===== src/rtl/uart_rx_ctrl.sv =====
`default_nettype none
// ============================================================================
// uart_rx_ctrl : UART receive sequencer (start qualify, mid-bit sample, stop
//                check, valid/ready byte handoff). Rev 1.0
// ============================================================================
module uart_rx_ctrl #(
   parameter int OVERSAMPLE = 16,
   parameter int DATA_BITS  = 8
) (
   input  logic                 clk,
   input  logic                 reset,
   input  logic                 sample,
   input  logic                 data,
   output logic                 shift_en,
   output logic                 shift_bit,
   output logic [DATA_BITS-1:0] rx,
   output logic                 rx_valid,
   input  logic                 rx_ready,
   output logic                 frame_err,
   output logic                 overrun,
   output logic                 start,
   output logic                 busy
);

   localparam int TW = (OVERSAMPLE > 1) ? $clog2(OVERSAMPLE) : 1;
   localparam int BW = (DATA_BITS > 1) ? $clog2(DATA_BITS) : 1;
   localparam logic [TW-1:0] T_MID  = TW'(OVERSAMPLE / 2 - 1);
   localparam logic [TW-1:0] T_END  = TW'(OVERSAMPLE - 1);
   localparam logic [BW-1:0] B_LAST = BW'(DATA_BITS - 1);

   typedef enum logic [2:0] {
      S_IDLE  = 3'd0,
      S_START = 3'd1,
      S_DATA  = 3'd2,
      S_STOP  = 3'd3,
      S_BREAK = 3'd4
   } state_t;

   state_t                 state, state_nx;
   logic                   sync1, rxs;
   logic [TW-1:0]          tcnt, tcnt_nx;
   logic [BW-1:0]          bit_idx, bit_idx_nx;
   logic [DATA_BITS-1:0]   asm_byte, asm_byte_nx;
   logic [DATA_BITS-1:0]   rx_nx;
   logic                   shift_en_nx, shift_bit_nx, rx_valid_nx;
   logic                   frame_err_nx, overrun_nx, start_nx, busy_nx;
   logic                   done;

   // Line is idle-high, so the synchroniser resets to 1 to avoid a fake start.
   always_ff @(posedge clk or negedge reset) begin
      if (!reset) begin
         sync1 <= 1'b1;
         rxs   <= 1'b1;
      end else begin
         sync1 <= data;
         rxs   <= sync1;
      end
   end

   always_ff @(posedge clk or negedge reset) begin
      if (!reset) begin
         state     <= S_IDLE;
         tcnt      <= '0;
         bit_idx   <= '0;
         asm_byte  <= '0;
         shift_en  <= 1'b0;
         shift_bit <= 1'b0;
         rx        <= '0;
         rx_valid  <= 1'b0;
         frame_err <= 1'b0;
         overrun   <= 1'b0;
         start     <= 1'b0;
         busy      <= 1'b0;
      end else begin
         state     <= state_nx;
         tcnt      <= tcnt_nx;
         bit_idx   <= bit_idx_nx;
         asm_byte  <= asm_byte_nx;
         shift_en  <= shift_en_nx;
         shift_bit <= shift_bit_nx;
         rx        <= rx_nx;
         rx_valid  <= rx_valid_nx;
         frame_err <= frame_err_nx;
         overrun   <= overrun_nx;
         start     <= start_nx;
         busy      <= busy_nx;
      end
   end

   always_comb begin
      state_nx     = state;
      tcnt_nx      = tcnt;
      bit_idx_nx   = bit_idx;
      asm_byte_nx  = asm_byte;
      shift_en_nx  = 1'b0;
      shift_bit_nx = shift_bit;
      rx_nx        = rx;
      rx_valid_nx  = rx_valid;
      frame_err_nx = 1'b0;
      overrun_nx   = 1'b0;
      start_nx     = 1'b0;
      done         = 1'b0;

      if (rx_valid && rx_ready) begin
         rx_valid_nx = 1'b0;
      end

      case (state)
         S_IDLE: begin
            if (!rxs) begin
               state_nx = S_START;
               tcnt_nx  = '0;
            end
         end
         S_START: begin
            if (sample) begin
               if (tcnt == T_MID) begin
                  tcnt_nx = '0;
                  if (rxs) begin
                     state_nx = S_IDLE;
                  end else begin
                     start_nx   = 1'b1;
                     state_nx   = S_DATA;
                     bit_idx_nx = '0;
                  end
               end else begin
                  tcnt_nx = tcnt + TW'(1);
               end
            end
         end
         S_DATA: begin
            if (sample) begin
               if (tcnt == T_END) begin
                  shift_en_nx           = 1'b1;
                  shift_bit_nx          = rxs;
                  asm_byte_nx[bit_idx]  = rxs;
                  tcnt_nx               = '0;
                  if (bit_idx == B_LAST) begin
                     state_nx   = S_STOP;
                     bit_idx_nx = '0;
                  end else begin
                     bit_idx_nx = bit_idx + BW'(1);
                  end
               end else begin
                  tcnt_nx = tcnt + TW'(1);
               end
            end
         end
         S_STOP: begin
            if (sample) begin
               if (tcnt == T_END) begin
                  tcnt_nx = '0;
                  if (rxs) begin
                     done     = 1'b1;
                     state_nx = S_IDLE;
                  end else begin
                     frame_err_nx = 1'b1;
                     state_nx     = S_BREAK;
                  end
               end else begin
                  tcnt_nx = tcnt + TW'(1);
               end
            end
         end
         S_BREAK: begin
            if (rxs) begin
               state_nx = S_IDLE;
               tcnt_nx  = '0;
            end
         end
         default: begin
            state_nx = S_IDLE;
            tcnt_nx  = '0;
         end
      endcase

      // A same-cycle consume frees the holding register for the new byte.
      if (done) begin
         if (!rx_valid || rx_ready) begin
            rx_nx       = asm_byte;
            rx_valid_nx = 1'b1;
         end else begin
            overrun_nx = 1'b1;
         end
      end

      busy_nx = (state_nx != S_IDLE);
   end

endmodule
`default_nettype wire


===== config.mk =====
export PLATFORM = ihp-sg13g2
export DESIGN_NAME = uart_rx_ctrl
export DESIGN_NICKNAME = d
export VERILOG_FILES = /design/src/rtl/uart_rx_ctrl.sv
export SDC_FILE = /design/constraint.sdc
export NUM_CORES = 1
export LEC_CHECK = 0
export BUFFER_PORTS_ARGS = -buffer_cell sg13g2_buf_2
export CAP_MARGIN = 20
export CORE_MARGIN = 18
export CORE_UTILIZATION = 60
export CTS_CLUSTER_DIAMETER = 80
export DETAILED_ROUTE_END_ITERATION = 6
export HOLD_SLACK_MARGIN = 0.12
export PLACE_DENSITY = 0.82
export SLEW_MARGIN = 30
export SYNTH_ARGS = -nofsm -noshare
export SYNTH_HDL_FRONTEND = slang
export SYNTH_SLANG_ARGS = --single-unit
export TNS_END_PERCENT = 1

===== constraint.sdc =====
create_clock -name clk -period 2.7 [get_ports clk]
set_input_delay 0.27 -clock clk [delete_from_list [all_inputs] [get_ports clk]]
set_output_delay 0.27 -clock clk [all_outputs]
set_load 0.02 [all_outputs]

===== ihp-sg13g2_excerpts/config.mk =====
# From ihp-sg13g2/config.mk (excerpt)
# A value set with ?= is a default, which the design's own settings replace.
export DONT_USE_CELLS += \
sg13g2_lgcp_1 \
sg13g2_sighold \
sg13g2_slgcp_1 \
sg13g2_dfrbp_2
export IO_PLACER_V ?= Metal2
export IO_PLACER_H ?= Metal3
export CORE_MARGIN ?= 17.5
export PLACE_DENSITY ?= 0.65
export MIN_ROUTING_LAYER    ?= Metal2
export MAX_ROUTING_LAYER    ?= Metal5

===== ihp-sg13g2_excerpts/tech.lef =====
# From ihp-sg13g2/lef/sg13g2_tech.lef (excerpt)
LAYER Metal1
  TYPE ROUTING ;
  DIRECTION HORIZONTAL ;
  PITCH 0.42 ;
  WIDTH 0.16 ;
END Metal1
LAYER Metal2
  TYPE ROUTING ;
  DIRECTION VERTICAL ;
  PITCH 0.48 ;
  WIDTH 0.20 ;
END Metal2
LAYER Metal3
  TYPE ROUTING ;
  DIRECTION HORIZONTAL ;
  PITCH 0.42 ;
  WIDTH 0.20 ;
END Metal3
LAYER Metal4
  TYPE ROUTING ;
  DIRECTION VERTICAL ;
  PITCH 0.48 ;
  WIDTH 0.20 ;
END Metal4
LAYER Metal5
  TYPE ROUTING ;
  DIRECTION HORIZONTAL ;
  PITCH 0.42 ;
  WIDTH 0.20 ;
END Metal5
# From ihp-sg13g2/lef/sg13g2_stdcell.lef (excerpt)
SITE CoreSite
  CLASS CORE ;
  SIZE 0.48 BY 3.78 ;
END CoreSite

===== ihp-sg13g2_excerpts/setRC.tcl =====
# From ihp-sg13g2/setRC.tcl (excerpt)
# Resistance in kohm and capacitance in pF, per um of wire. Final timing uses extracted values instead.
set_layer_rc -layer Metal2 -resistance 2.53519E-03 -capacitance 1.69121E-04
set_layer_rc -layer Metal3 -resistance 1.54329E-03 -capacitance 1.82832E-04
set_layer_rc -layer Metal4 -resistance 6.31424E-04 -capacitance 1.66454E-04
set_layer_rc -layer Metal5 -resistance 6.84051E-04 -capacitance 8.57431E-05
set_wire_rc -signal -resistance 2.07259E-03 -capacitance 1.73072E-04
set_wire_rc -clock -resistance 2.48603E-03 -capacitance 1.44812E-04

===== ihp-sg13g2_excerpts/cells.lib =====
/* Parts of the Liberty data used for synthesis and timing (excerpt, values as in the source). It
   holds, for a selection of cell families, the type with the most instances after synthesis (run
   1). Some cells of the worst setup path after layout (run 1) are included. Some of that path's
   arcs have their delay table, in full. Where several tables fit an arc's edges, the slowest sets
   its delay; tables that set no delay on this path are left out. Further tables are examples, with
   their first few index points only. Everything else is left out. */
/* ihp-sg13g2/lib/sg13g2_stdcell_typ_1p20V_25C.lib */
library (sg13g2_stdcell_typ_1p20V_25C) {
  delay_model : table_lookup;
  capacitive_load_unit (1,pf);
  leakage_power_unit : "1pW";
  time_unit : "1ns";
  voltage_unit : "1V";
  input_threshold_pct_fall : 50;
  input_threshold_pct_rise : 50;
  nom_temperature : 25;
  nom_voltage : 1.2;
  output_threshold_pct_fall : 50;
  output_threshold_pct_rise : 50;
  slew_lower_threshold_pct_fall : 20;
  slew_lower_threshold_pct_rise : 20;
  slew_upper_threshold_pct_fall : 80;
  slew_upper_threshold_pct_rise : 80;
  operating_conditions (sg13g2_stdcell_typ_1p20V_25C) {
    process : 1;
    temperature : 25;
    voltage : 1.2;
  }
  lu_table_template (TIMING_DELAY_7x7ds1) {
    variable_1 : input_net_transition;
    variable_2 : total_output_net_capacitance;
  }
  power_lut_template (passive_POWER_7x1ds1) {
    variable_1 : input_transition_time;
  }
  cell (sg13g2_dfrbpq_1) {
    area : 48.9888;
    cell_leakage_power : 510.516;
    pin (Q) {
      direction : "output";
      function : "IQ";
      max_capacitance : 0.3;
    }
    pin (CLK) {
      direction : "input";
      capacitance : 0.00276968;
      internal_power () {
        rise_power (passive_POWER_7x1ds1) {
          index_1 ("0.0186, 0.0966");
          values ( \
            "0.0110468, 0.0106605" \
          );
        }
      }
    }
    pin (D) {
      direction : "input";
      capacitance : 0.00141962;
    }
    pin (RESET_B) {
      direction : "input";
      capacitance : 0.00508666;
    }
    ff (IQ,IQN) {
      clear : "RESET_B'";
      clocked_on : "CLK";
      next_state : "D";
    }
  }
  cell (sg13g2_mux2_1) {
    area : 18.144;
    cell_leakage_power : 246.339;
    pin (X) {
      direction : "output";
      function : "(!S*A0)+(S*A1)";
      max_capacitance : 0.3;
      timing () {
        related_pin : "S";
        timing_sense : negative_unate;
        timing_type : combinational;
        when : "(A0 * !A1)";
        cell_rise (TIMING_DELAY_7x7ds1) {
          index_1 ("0.0186, 0.0966, 0.174, 0.3294, 0.6408, 1.263, 2.5074");
          index_2 ("0.001, 0.0234, 0.039, 0.0648, 0.108, 0.18, 0.3");
          values ( \
            "0.115562, 0.184804, 0.228487, 0.300162, 0.420002, 0.619189, 0.950864", \
            "0.148863, 0.218209, 0.261906, 0.333675, 0.453421, 0.652689, 0.984593", \
            "0.169573, 0.238893, 0.282511, 0.354227, 0.473924, 0.673092, 1.00505", \
            "0.198968, 0.268352, 0.312032, 0.383808, 0.503451, 0.702602, 1.03451", \
            "0.239616, 0.309238, 0.352924, 0.424786, 0.544443, 0.743686, 1.07545", \
            "0.291374, 0.361519, 0.405289, 0.477068, 0.596893, 0.796155, 1.12786", \
            "0.354329, 0.426147, 0.46997, 0.541779, 0.661602, 0.861093, 1.19323" \
          );
        }
      }
    }
    pin (A0) {
      direction : "input";
      capacitance : 0.00278055;
    }
    pin (A1) {
      direction : "input";
      capacitance : 0.00288461;
    }
    pin (S) {
      direction : "input";
      capacitance : 0.00505031;
    }
  }
  cell (sg13g2_nand3_1) {
    area : 9.072;
    cell_leakage_power : 87.1848;
    pin (Y) {
      direction : "output";
      function : "!(A*B*C)";
      max_capacitance : 0.3;
    }
    pin (A) {
      direction : "input";
      capacitance : 0.00287977;
    }
    pin (B) {
      direction : "input";
      capacitance : 0.00300949;
    }
    pin (C) {
      direction : "input";
      capacitance : 0.00297917;
    }
  }
  cell (sg13g2_nand4_1) {
    area : 10.8864;
    pin (Y) {
      direction : "output";
      function : "!(A*B*C*D)";
      max_capacitance : 0.3;
      timing () {
        related_pin : "C";
        timing_sense : negative_unate;
        timing_type : combinational;
        cell_fall (TIMING_DELAY_7x7ds1) {
          index_1 ("0.0186, 0.0966, 0.174, 0.3294, 0.6408, 1.263, 2.5074");
          index_2 ("0.001, 0.0234, 0.039, 0.0648, 0.108, 0.18, 0.3");
          values ( \
            "0.0791897, 0.257114, 0.379621, 0.581898, 0.920276, 1.48483, 2.42468", \
            "0.10484, 0.287102, 0.410026, 0.612881, 0.951772, 1.51633, 2.45636", \
            "0.122763, 0.31317, 0.436788, 0.639716, 0.978718, 1.5433, 2.48382", \
            "0.149237, 0.359991, 0.487556, 0.692292, 1.03187, 1.59691, 2.53813", \
            "0.184844, 0.43981, 0.57861, 0.793643, 1.13878, 1.70466, 2.64554", \
            "0.231357, 0.56474, 0.728882, 0.968928, 1.3381, 1.91894, 2.86522", \
            "0.305536, 0.750595, 0.96008, 1.24848, 1.67121, 2.30329, 3.28792" \
          );
        }
      }
    }
    pin (A) {
      direction : "input";
      capacitance : 0.00287103;
    }
    pin (B) {
      direction : "input";
      capacitance : 0.00301034;
    }
    pin (C) {
      direction : "input";
      capacitance : 0.00302907;
    }
    pin (D) {
      direction : "input";
      capacitance : 0.00299934;
    }
  }
  cell (sg13g2_nor3_1) {
    area : 9.072;
    cell_leakage_power : 95.0841;
    pin (Y) {
      direction : "output";
      function : "!(A+B+C)";
      max_capacitance : 0.3;
      timing () {
        related_pin : "B";
        timing_sense : negative_unate;
        timing_type : combinational;
        cell_rise (TIMING_DELAY_7x7ds1) {
          index_1 ("0.0186, 0.0966, 0.174, 0.3294, 0.6408, 1.263, 2.5074");
          index_2 ("0.001, 0.0234, 0.039, 0.0648, 0.108, 0.18, 0.3");
          values ( \
            "0.0713288, 0.270165, 0.406929, 0.632144, 1.00944, 1.63824, 2.68612", \
            "0.0964829, 0.298894, 0.436026, 0.66196, 1.03993, 1.66866, 2.71678", \
            "0.112423, 0.325133, 0.462346, 0.688677, 1.06671, 1.69619, 2.74478", \
            "0.133441, 0.375226, 0.51581, 0.743072, 1.12124, 1.75103, 2.80035", \
            "0.161297, 0.45986, 0.614888, 0.851935, 1.23404, 1.86441, 2.91316", \
            "0.203621, 0.587076, 0.772111, 1.03961, 1.44614, 2.08793, 3.13766", \
            "0.268895, 0.768212, 1.00489, 1.33168, 1.80298, 2.50073, 3.58586" \
          );
        }
      }
    }
    pin (A) {
      direction : "input";
      capacitance : 0.00301098;
    }
    pin (B) {
      direction : "input";
      capacitance : 0.00302226;
    }
    pin (C) {
      direction : "input";
      capacitance : 0.00289876;
    }
  }
  cell (sg13g2_o21ai_1) {
    area : 9.072;
    cell_leakage_power : 126.64;
    pin (Y) {
      direction : "output";
      function : "!((A1+A2)*B1)";
      max_capacitance : 0.3;
    }
    pin (A1) {
      direction : "input";
      capacitance : 0.00337155;
    }
    pin (A2) {
      direction : "input";
      capacitance : 0.0033406;
    }
    pin (B1) {
      direction : "input";
      capacitance : 0.00320963;
    }
  }
}

[Yosys cells after proc, flatten, opt, wreduce, memory -nomap -nowiden]
Index checks and enable logic that the tools add are counted.
Word-level totals
  register bits: 35
  bits in writable memories: 0
  ROM bits: 0
  memories kept: 0
  input port bits: 5
  bits in latches: 0
  output and inout bits: 15
  logic and storage cells: 93
Cells by class
  shifts and indexed selects: 0
  reductions and logical operators: 12
  multiply operators: 0
  add/sub/neg operators: 2
  bitwise gates (word level): 0
  magnitude comparators: 2
  mux-type cells: 48
  divide/modulo/power cells: 0
  equality and inequality tests: 15
Operators with widths (number)
  $mux 3: 16
  $mux 4: 6
  $mux 1: 20
  $pmux 4 s4: 1
  $pmux 3 s5: 1
  $ne 2x2->1 const B: 7
  $bwmux 8: 1
  $eq 3x2->1 const B: 2
  $eq 3x3->1 const B: 2
  $pmux 3 s2: 1
  $reduce_and 6->1: 1
  $add 4x1->4 const B: 1
  $eq 4x3->1 const B: 1
  $eq 4x4->1 const B: 1
  $lt 3x4->1 const B: 1
  $reduce_and 4->1: 1
  $add 3x1->3 const B: 1
  $demux 1 s3: 1
  $eq 3x1->1 const B: 1
  $ge 3x1->1 const B: 1
  $logic_not 3->1: 1
  $reduce_and 3->1: 1
  $reduce_bool 3->1: 1
  $logic_and 1x1->1: 2
  other kinds (7): 7

[Depth between registers and ports, before layout]
Gate-level depths: netlist (run 1).
  depth after elaboration: 6
  mapped depth: 5
  mapped depth without buffers: 4

[Least setup slack after synthesis (run 1)]
No wires, ideal clock.
  kind: input to register
  from: in sample
  to: reg rx[0]
  cell stages on the path: 5
  required time: 2581 ps
  library setup time: 119 ps
  setup slack: 1601 ps
  path buffers: 1
  arrival: 980 ps
  cells stage by stage: nand4_1 > nor3_1 > nand3_1 > buf_4 > mux2_1
On the way
  cells in the longest elaborated chain, start to end: 3
RTL lines
  start, declared: line 12  | input logic sample,
  $mux 1: line 150  | if (sample) begin
  $mux 1: line 108  | case (state)
  $reduce_and 2->1 (no source line)
  end signal, assigned: line 81  | rx <= rx_nx;
  end, declared: line 16  | output logic [DATA_BITS-1:0] rx,
No other way between the ends.
A chain may end at the register's enable or synchronous reset.

[Worst setup path after layout (run 1)]
  from: reg tcnt[0]
  to: reg rx[3]
On the way
  cells in the longest elaborated chain, start to end: 5
RTL lines
  start, declared: line 41  | logic [TW-1:0] tcnt, tcnt_nx;
  start signal, assigned: line 76  | tcnt <= tcnt_nx;
  $eq 4x4->1: line 151  | if (tcnt == T_END) begin
  $mux 1: line 151
  $mux 1: line 150
  $mux 1: line 108
  $reduce_and 2->1 (no source line)
No other way between the ends.

[Use of the excerpt's cells after synthesis (run 1)]
Instances and area
  dfrbpq_1: number 35, area 1714.6 um^2
  mux2_1: number 16, area 290.3 um^2
  o21ai_1: number 10, area 90.7 um^2
  nand3_1: number 8, area 72.6 um^2
  nor3_1: number 8, area 72.6 um^2
  nand4_1: number 1, area 10.9 um^2
  other types (24): number 66, area 662.2 um^2
  all cells: number 144, area 2913.9 um^2

[Worst setup path after layout (run 1), arc by arc]
Extracted parasitics: loads include the wires, and delays are computed at the effective capacitance, not at the whole load.
Start of the path
  kind: register to register
  launch clock arrival: 0.2293 ns
Arcs
  dfrbpq_1: pins CLK->Q, edge in and out rise->rise, input wire delay 0.0000 ns, input slew 0.0503 ns, load 0.0226 pF, arc delay 0.2348 ns
  nand4_1: pins C->Y, edge in and out rise->fall, input wire delay 0.0001 ns, input slew 0.0986 ns, load 0.0282 pF, arc delay 0.3251 ns
  nor3_1: pins B->Y, edge in and out fall->rise, input wire delay 0.0006 ns, input slew 0.3296 ns, load 0.0036 pF, arc delay 0.1620 ns
  nand3_1: pins C->Y, edge in and out rise->fall, input wire delay 0.0000 ns, input slew 0.1230 ns, load 0.0530 pF, arc delay 0.4095 ns
  mux2_1: pins S->X, edge in and out fall->rise, input wire delay 0.0011 ns, input slew 0.4477 ns, load 0.0034 pF, arc delay 0.2220 ns
End of the path
  arrival: 1.5844 ns
  required time: 2.8146 ns
  setup slack: 1.2302 ns

==> flow_metrics.py, run 1 <==
metrics = {
    "run_status": {
        "status": "completed",
    },
    "global_route": {
        "grt_pass1_vias": 1166,
        "grt_first_pass_wirelength_um": 7200,
        "grt_max_degree": 9,
        "antenna_found_initial": 0,
        "grt_usage": 0.0610,
        "overflow": 0,
    },
    "cts": {
        "htree_levels": 3,
        "clk_pin_slew_worst_paths_ns": 0.05,
        "cts-root-buf": "buf_2",
        "cts_hold_buf": 0,
        "clock_sinks": 35,
        "cts_tree": "done",
        "clk_latency_ns": 0.23,
        "cts_buffer_depth": 2,
        "cts_buffers": 9,
        "postCtsSetupRepairBufs": 0,
        "cts_resized": 0,
    },
    "critical_path": {
        "crit_path_start_kind": "flip-flop",
        "rr_worst_depth": 4,
        "path_max_fanout": 8,
        "critPathSlowestCell": "nand3_1",
        "path_cells": "nand4_1 > nor3_1 > nand3_1 > mux2_1",
        "path_buf_inv": 0,
        "cp_slowest_stage_delay_ns": 0.41,
        "endpoint_kind": "flip-flop",
        "r2r_start": "tcnt[0]",
        "r2r_slack_ns": 1.23,
        "path_delay_family": "simple AND/OR/NAND/NOR gates",
        "cp.arrival_ns": 1.58,
        "cp.required_ns": 2.81,
        "r2r_end": "rx[3]",
        "path_class": "reg -> reg",
    },
    "floorplanning": {
        "dieArea_sq_um": 11200,
        "row_count": 18,
        "num_io_pins": 20,
        "start_util": 0.620,
        "core_sq_um": 4700,
        "die_y_um": 106,
        "die_x_um": 106,
        "taps": 0,
    },
    "sta": {
        "drv_fanout": 0,
        "fin_crit_ns": 1.47,
        "rsz0062_at_grt": "no",
        "finalClockSkew_ns": 0.00590,
        "setup_viol": 0,
        "tightest_slew_ns": 0.448,
        "min_period_over_period": 0.544,
        "fin_ws_ns": 1.23,
        "finalMaxSlewViolations": 0,
        "setup_tns_ns": 0,
        "slew_headroom": 0.821,
        "hold_viol": 0,
        "fmax_ghz": 0.680,
    },
    "detailed_routing": {
        "drt_iter0_markers": 118,
        "via_per_inst": 6.39,
        "wl_metal4_um": 143,
        "route.detailed.drc": 0,
        "wl_metal3_um": 1910,
        "dr.pass1.iters": 4,
        "wl_per_cell_um": 24.1,
        "vias": 1156,
        "detail-route-antenna-nets": 0,
        "routed_wl_um": 4360,
        "wl_metal2_um": 2260,
    },
    "min_path": {
        "hold_path.startpoint": "sync1",
        "holdPathEnd": "rxs",
        "holdCritPathClass": "reg -> reg",
        "hold_depth": 0,
    },
    "power": {
        "ir_drop_mv": 4.44,
        "p_leak_uw": 0.112,
        "power_density_nw_per_um2": 350,
        "p_total_uw": 1120,
    },
    "layout": {
        "drive_above_1_share": 0.182,
        "diodes": 0,
        "fin_nets": 183,
        "fillers": 216,
        "area_growth_pct": 9.90,
    },
    "synth": {
        "synth_cell_types": 30,
        "syn_nets": 149,
        "yosysSeqAreaShare": 0.588,
        "synth_area_sq_um": 2910,
        "synth.avg_cell_area_sq_um": 20.2,
        "ys_seq_elements": 35,
        "ys_warn_count": 1,
        "synth_cells": 144,
    },
    "placed_design": {
        "port_buffers": 19,
        "hpwl_um": 3300,
        "pre_cts_ws_ns": 1.12,
        "place_congestion": 0.472,
    },
    "flow_run": {
        "cap_viol_max_count": 0,
    },
}
-- sequential cells by signal (all words and copies together), names as in the netlist --
register / count
asm_byte: 8
rx: 8
tcnt: 4
bit_idx: 3
state: 3
busy: 1
frame_err: 1
overrun: 1
rx_valid: 1
rxs: 1
shift_bit: 1
shift_en: 1
start: 1
sync1: 1
-- how the worst max path moves through the flow --
stage,startpoint,endpoint,slack (ns),depth (start not counted)
2_1_floorplan,sample,rx[0],1.60,5
3_3_place_gp,sample,rx[4],1.18,5
3_5_place_dp,sample,rx[1],1.12,5
4_1_cts,tcnt[0],rx[3],1.23,4
5_1_grt,tcnt[0],rx[7],1.05,4
6_report,tcnt[0],rx[3],1.23,4
-- synthesized netlist by cell type --
| master | n | share of area |
|---|---|---|
| mux2_2 | 1 | 0.0068 |
| dfrbpq_1 | 35 | 0.59 |
| a21oi_1 | 7 | 0.022 |
| and4_2 | 1 | 0.0056 |
| and4_1 | 1 | 0.0050 |
| nand2b_1 | 3 | 0.0093 |
| or2_1 | 1 | 0.0031 |
| nand2b_2 | 1 | 0.0050 |
| nand2_1 | 8 | 0.020 |
| a22oi_1 | 2 | 0.0074 |
| buf_4 | 2 | 0.010 |
| or3_1 | 1 | 0.0044 |
| o21ai_1 | 10 | 0.031 |
| buf_8 | 1 | 0.0081 |
| buf_1 | 4 | 0.010 |
| nand3b_1 | 1 | 0.0044 |
| mux2_1 | 16 | 0.10 |
| and2_1 | 3 | 0.0093 |
| nor3_2 | 1 | 0.0056 |
| nor3_1 | 8 | 0.025 |
| nor2_1 | 8 | 0.020 |
| inv_1 | 6 | 0.011 |
| nor4_1 | 2 | 0.0075 |
| nand3_1 | 8 | 0.025 |
| nor2b_1 | 4 | 0.012 |
| nor4_2 | 1 | 0.0075 |
| xnor2_1 | 1 | 0.0050 |
| nand4_1 | 1 | 0.0037 |
| a221oi_1 | 3 | 0.015 |
| a21o_1 | 3 | 0.013 |
-- cells by family (layout without fill, tap and decap cells) --
group | after synthesis | after routing | synth area share
simple gates | 53 | 53 | 0.172
flops | 35 | 35 | 0.588
compound gates | 25 | 25 | 0.0884
mux | 17 | 17 | 0.106
buf+inv | 13 | 50 | 0.0392
xor+xnor | 1 | 1 | 0.00498
-- per-layer routing --
layer   track usage  up-vias  share of wire
Metal5            0        -         0.0092
Metal1            -      608              -
Metal4            0        5          0.033
Metal3       0.0954       26           0.44
Metal2        0.156      517           0.52
-- power by group --
| part | internal, uW | total (uW) | switching, uW |
|---|---|---|---|
| sequential | 760 | 797 | 37.3 |
| combinational | 58.5 | 144 | 85.3 |
| clock | 70.9 | 180 | 109 |
-- final cells by class --
type                    count  area (sq um)  area share
clock inverters             5          27.2     0.00850
flip-flops and latches     35          1710       0.535
multi-input cells          96          1090       0.339
inverters                   6          32.7      0.0102
repair buffers             30           261      0.0816
clock buffers               9          81.6      0.0255
-- layout by cell type, fill, tap and decap left out, drive strengths merged, types with 4 or more instances in the layout --
cell type | Yosys | layout
buf | 7 | 38
nor3 | 9 | 9
nand2 | 8 | 8
o21ai | 10 | 10
dfrbpq | 35 | 35
nand3 | 8 | 8
nor2 | 8 | 8
mux2 | 17 | 17
nand2b | 4 | 4
nor2b | 4 | 4
inv | 6 | 11
a21oi | 7 | 7
-- per-stage QoR --
stage / std cells / instance area, sq um / hold slack [ns] / utilization
finish: 181 / 3200 / 0.201 / 0.681
global route: 181 / 3200 / 0.212 / 0.681
CTS: 180 / 3190 / 0.128 / 0.677
detailed placement: 166 / 3080 / 0.188 / 0.654
global placement: 166 / 3080 / 0.186 / 0.654
floorplan: 144 / 2910 / 0.184 / -
Note: power is estimated with default switching activity, not from simulation.
==> inputs of run 2 (changes only) <==
--- a/config.mk
+++ b/config.mk
@@ -8,11 +8,11 @@
 export BUFFER_PORTS_ARGS = -buffer_cell sg13g2_buf_2
 export CAP_MARGIN = 20
 export CORE_MARGIN = 18
-export CORE_UTILIZATION = 60
+export CORE_UTILIZATION = 51
 export CTS_CLUSTER_DIAMETER = 80
 export DETAILED_ROUTE_END_ITERATION = 6
 export HOLD_SLACK_MARGIN = 0.12
-export PLACE_DENSITY = 0.82
+export PLACE_DENSITY = 0.73
 export SLEW_MARGIN = 30
 export SYNTH_ARGS = -nofsm -noshare
 export SYNTH_HDL_FRONTEND = slang
==> constraint.sdc (replaced) <==
create_clock -name clk -period 1.3 [get_ports clk]
set_input_delay 0.13 -clock clk [delete_from_list [all_inputs] [get_ports clk]]
set_output_delay 0.13 -clock clk [all_outputs]
set_load 0.02 [all_outputs]
==> flow_metrics.py, run 2 (same netlist as run 1, synthesis figures left out) <==
metrics = {
    "detailed_routing": {
        "wl_metal3_um": 1930,
        "wl_metal2_um": 2520,
        "wl_metal4_um": 98,
        "routed_wl_um": 4540,
        "drt_iter0_markers": 107,
        "vias": 1217,
        "via_per_inst": 6.44,
        "dr.pass1.iters": 4,
        "route.detailed.drc": 0,
        "top_layer_used": "Metal4",
        "wl_per_cell_um": 24.0,
        "detail-route-antenna-nets": 0,
    },
    "power": {
        "ir_drop_mv": 2.82,
        "p_leak_uw": 0.146,
        "p_total_uw": 2490,
        "power_density_nw_per_um2": 750,
    },
    "sta": {
        "setup_tns_ns": 0,
        "finalClockSkew_ns": 0.00597,
        "fin_crit_ns": 1.16,
        "tightest_slew_ns": 0.294,
        "slew_headroom": 0.883,
        "finalMaxSlewViolations": 0,
        "rsz0062_at_grt": "no",
        "drv_fanout": 0,
        "fmax_ghz": 0.859,
        "setup_viol": 0,
        "hold_viol": 0,
        "min_period_over_period": 0.895,
        "fin_ws_ns": 0.136,
    },
    "global_route": {
        "grt_pass1_vias": 1226,
        "overflow": 0,
        "grt_first_pass_wirelength_um": 7400,
        "grt_max_degree": 9,
        "antenna_found_initial": 0,
        "grt_usage": 0.0561,
    },
    "critical_path": {
        "crit_path_start_kind": "flip-flop",
        "cp.required_ns": 1.41,
        "crit_top_cell": "nand3_1",
        "path_max_fanout": 6,
        "cp.arrival_ns": 1.27,
        "endpoint_kind": "flip-flop",
        "critPathSlowestCell": "dfrbpq_1",
        "path_cells": "nand3_1 > nor3_2 > nand3_1 > mux2_1",
        "cp_slowest_stage_delay_ns": 0.24,
        "path_class": "reg -> reg",
    },
    "layout": {
        "fin_nets": 191,
        "final_common_cell": "dfrbpq_1",
        "reg.largest.list": "asm_byte: 8 flops, rx: 8 flops, tcnt: 4 flops",
        "layout_common_cells": "dfrbpq_1, buf_2, buf_1",
        "diodes": 0,
        "area_growth_pct": 13.9,
        "drive_above_1_share": 0.175,
        "final_cells": 189,
        "design_area_sq_um": 3320,
    },
    "cts": {
        "cts_buffers": 9,
        "cts_tree": "done",
        "clk_pin_slew_worst_paths_ns": 0.04,
        "cts_resized": 0,
        "clock_sinks": 35,
        "clk_latency_ns": 0.22,
        "cts-root-buf": "buf_4",
        "postCtsSetupRepairBufs": 0,
        "cts_buffer_depth": 2,
        "htree_levels": 3,
    },
    "placed_design": {
        "pre_cts_ws_ns": 0.174,
        "place_area_sq_um": 3130,
        "place_congestion": 0.454,
        "placed_cells": 173,
        "port_buffers": 19,
        "hpwl_um": 3470,
    },
    "floorplanning": {
        "die_x_um": 112,
        "dieArea_sq_um": 12500,
        "die_y_um": 112,
        "start_util": 0.542,
        "row_count": 19,
        "core_sq_um": 5380,
        "num_io_pins": 20,
        "taps": 0,
    },
    "run_status": {
        "status": "completed",
    },
    "min_path": {
        "holdCritPathClass": "in -> reg",
    },
    "flow_run": {
        "cap_viol_max_count": 0,
    },
}
## run 2: cell types whose count changed in the layout (fill, tap and decap cells not counted), sizes merged
cell         delta
buf             +7
dlygate4sd3     +1
## run 2: power by group
group	internal (uW)	switching, uW
sequential	1580	80.8
combinational	127	183
clock	265	250
total	1980	514
## run 2: final cells by class
class | instances | area (sq um)
clock inverter | 5 | 27.2
clock buffer | 9 | 131
inverter | 6 | 32.7
sequential | 35 | 1710
fill | 271 | 2060
multi-input combinational | 96 | 1090
timing repair buffer | 38 | 328
## run 2: repair_timing
action                     CTS  global route
setup endpoints to repair    0             0
hold endpoints to repair     3             0
hold buffers                 2             0
## run 2: metrics by stage
stage,hold WS (ns),utilization
after floorplan,0.181,-
after global routing,0.129,0.617
after global placement,0.186,0.582
final,0.139,0.617
after detailed placement,0.189,0.582
after CTS,0.127,0.617
## run 2: per-layer routing
layer | vias up | track usage
Metal1 | 633 | -
Metal2 | 563 | 0.154
Metal3 | 21 | 0.0803
Metal4 | 0 | 0
Metal5 | - | 0
## run 2: worst paths after layout
kind,cells after the start,slack [ns],startpoint,endpoint
max reg2reg,4,0.14,tcnt[0],asm_byte[7]
min reg2reg,0,0.20,sync1,rxs
min,3,0.14,rx_ready,overrun
max in group asynchronous,3,0.50,reset,state[1]
min in group asynchronous,2,0.48,reset,bit_idx[1]
max,4,0.14,tcnt[0],asm_byte[7]
## run 2: critical path, delay by kind of cell, from the launching register on
family | cells | cell delay (ns)
and+or+nand+nor | 3 | 0.63
muxes | 1 | 0.17
DFF | 1 | 0.24
==> inputs of run 3 (changes only) <==
--- a/config.mk
+++ b/config.mk
@@ -13,7 +13,7 @@
 export DETAILED_ROUTE_END_ITERATION = 6
 export HOLD_SLACK_MARGIN = 0.12
 export PLACE_DENSITY = 0.73
-export SLEW_MARGIN = 30
+export REMOVE_ABC_BUFFERS = 1
 export SYNTH_ARGS = -nofsm -noshare
 export SYNTH_HDL_FRONTEND = slang
 export SYNTH_SLANG_ARGS = --single-unit
==> flow_metrics.py, run 3 (same netlist as run 1, synthesis figures left out) <==
metrics = {
    "run_status": {
        "status": "completed",
    },
    "critical_path": {
        "cp.arrival_ns": 1.20,
        "endpoint_kind": "flip-flop",
        "crit_path_start_kind": "flip-flop",
        "path_max_fanout": 6,
        "cp.required_ns": 1.40,
        "path_class": "reg -> reg",
    },
    "detailed_routing": {
        "wl_metal3_um": 1850,
        "wl_metal4_um": 129,
        "drt_iter0_markers": 49,
        "wl_per_cell_um": 23.1,
        "route.detailed.drc": 0,
        "wl_metal2_um": 2410,
        "dr.pass1.iters": 4,
        "routed_wl_um": 4390,
        "vias": 1194,
        "detail-route-antenna-nets": 0,
        "via_per_inst": 6.28,
    },
    "global_route": {
        "grtUsagemetal2": 0.139,
        "antenna_found_initial": 0,
        "overflow": 0,
        "grt-busiest-layer": "Metal2",
        "grt_max_degree": 9,
        "grt_pass1_vias": 1233,
        "grt_first_pass_wirelength_um": 7310,
        "grt_usage": 0.0536,
        "grt_use_metal4": 0,
        "grtUsagemetal3": 0.0827,
    },
    "min_path": {
        "holdCritPathClass": "in -> async",
    },
    "power": {
        "p_switching_uw": 498,
        "p_int_uw": 1980,
        "p_total_uw": 2470,
        "ir_drop_mv": 5.67,
        "power_density_nw_per_um2": 740,
        "clockPowerShare": 0.207,
        "p_leak_uw": 0.148,
        "seqPwrFrac": 0.670,
        "netSwitchingFraction": 0.201,
        "combPwrFrac": 0.123,
    },
    "sta": {
        "min_period_over_period": 0.851,
        "fin_crit_ns": 1.11,
        "whs_ns": 0.167,
        "rsz0062_at_grt": "no",
        "slew_headroom": 0.898,
        "fmax_ghz": 0.904,
        "finalClockSkew_ns": 0.00490,
        "setup_viol": 0,
        "fin_ws_ns": 0.194,
        "tightest_slew_ns": 0.255,
        "drv_fanout": 0,
        "hold_viol": 0,
        "finalMaxSlewViolations": 0,
        "setup_tns_ns": 0,
    },
    "cts": {
        "cts_buffers": 9,
        "clock_sinks": 35,
        "cts-root-buf": "buf_4",
        "cts_tree": "done",
        "clk_latency_ns": 0.22,
        "cts_buffer_depth": 2,
        "htree_levels": 3,
        "clk_pin_slew_worst_paths_ns": 0.04,
    },
    "placed_design": {
        "hpwl_um": 3240,
        "place_congestion": 0.454,
        "port_buffers": 19,
        "place_area_sq_um": 3120,
        "pre_cts_ws_ns": 0.133,
    },
    "layout": {
        "fin_nets": 192,
        "reg.largest.list": "asm_byte: 8 flops, rx: 8 flops, tcnt: 4 flops",
        "design_area_sq_um": 3340,
        "diodes": 0,
        "layout_common_cells": "dfrbpq_1, buf_2, mux2_1, buf_1, inv_1",
        "area_growth_pct": 14.8,
        "final_common_cell": "dfrbpq_1",
        "drive_above_1_share": 0.184,
    },
    "flow_run": {
        "cap_viol_max_count": 0,
    },
    "floorplanning": {
        "start_util": 0.542,
        "core_sq_um": 5380,
        "row_count": 19,
        "num_io_pins": 20,
        "taps": 0,
        "dieArea_sq_um": 12500,
        "die_y_um": 112,
        "die_x_um": 112,
    },
}
## run 3: layout make-up
class                   count  area (sq um)
fillers                   262          2030
flip-flops and latches     35          1710
multi-input cells          96          1090
repair buffers             39           354
clock buffers               9           131
inverters                   6          32.7
clock inverters             5          27.2
## run 3: final timing paths
check | startpoint | end | slack [ns] | cells past startpoint
setup / recovery | tcnt[0] | shift_bit | 0.19 | 5
hold / removal | reset | tcnt[3] | 0.17 | 1
setup reg to reg | tcnt[0] | shift_bit | 0.19 | 5
hold reg to reg | sync1 | rxs | 0.20 | 0
max in group asynchronous | reset | rx[3] | 0.77 | 3
min in group clk | sample | tcnt[0] | 0.19 | 4
## run 3: through the flow
stage               utilization  cells
global placement          0.581    170
CTS                       0.613    185
finish                    0.622    190
detailed placement        0.581    170
global route              0.622    190
floorplan                     -    137
## run 3: power groups by stage
stage          clock, uW  combinational (uW)  sequential, uW
4_1_cts              529                 301            1660
2_1_floorplan          0                 184            1680
3_3_place_gp           0                 287            1670
5_1_grt              582                 348            1670
6_report             511                 304            1660
3_5_place_dp           0                 296            1670
## run 3: per-layer routing
layer / up-vias / share of wire
Metal5: - / 0
Metal4: 0 / 0.029
Metal3: 33 / 0.42
Metal2: 529 / 0.55
Metal1: 632 / -
## run 3: what timing repair did
| action | 4_1_cts | 5_1_grt |
|---|---|---|
| hold buffers | 1 | 1 |
| endpoints found under the setup margin | 0 | 1 |
| hold endpoints to repair | 1 | 1 |
| setup buffers | 0 | 4 |
| gates resized for setup | 0 | 0 |
## run 3: worst max-delay path, cell delays in order (launching register included)
cell	delay [ns]
dfrbpq_1	0.23
nand3_1	0.21
nor3_2	0.14
buf_2	0.13
buf_1	0.09
mux2_2	0.18
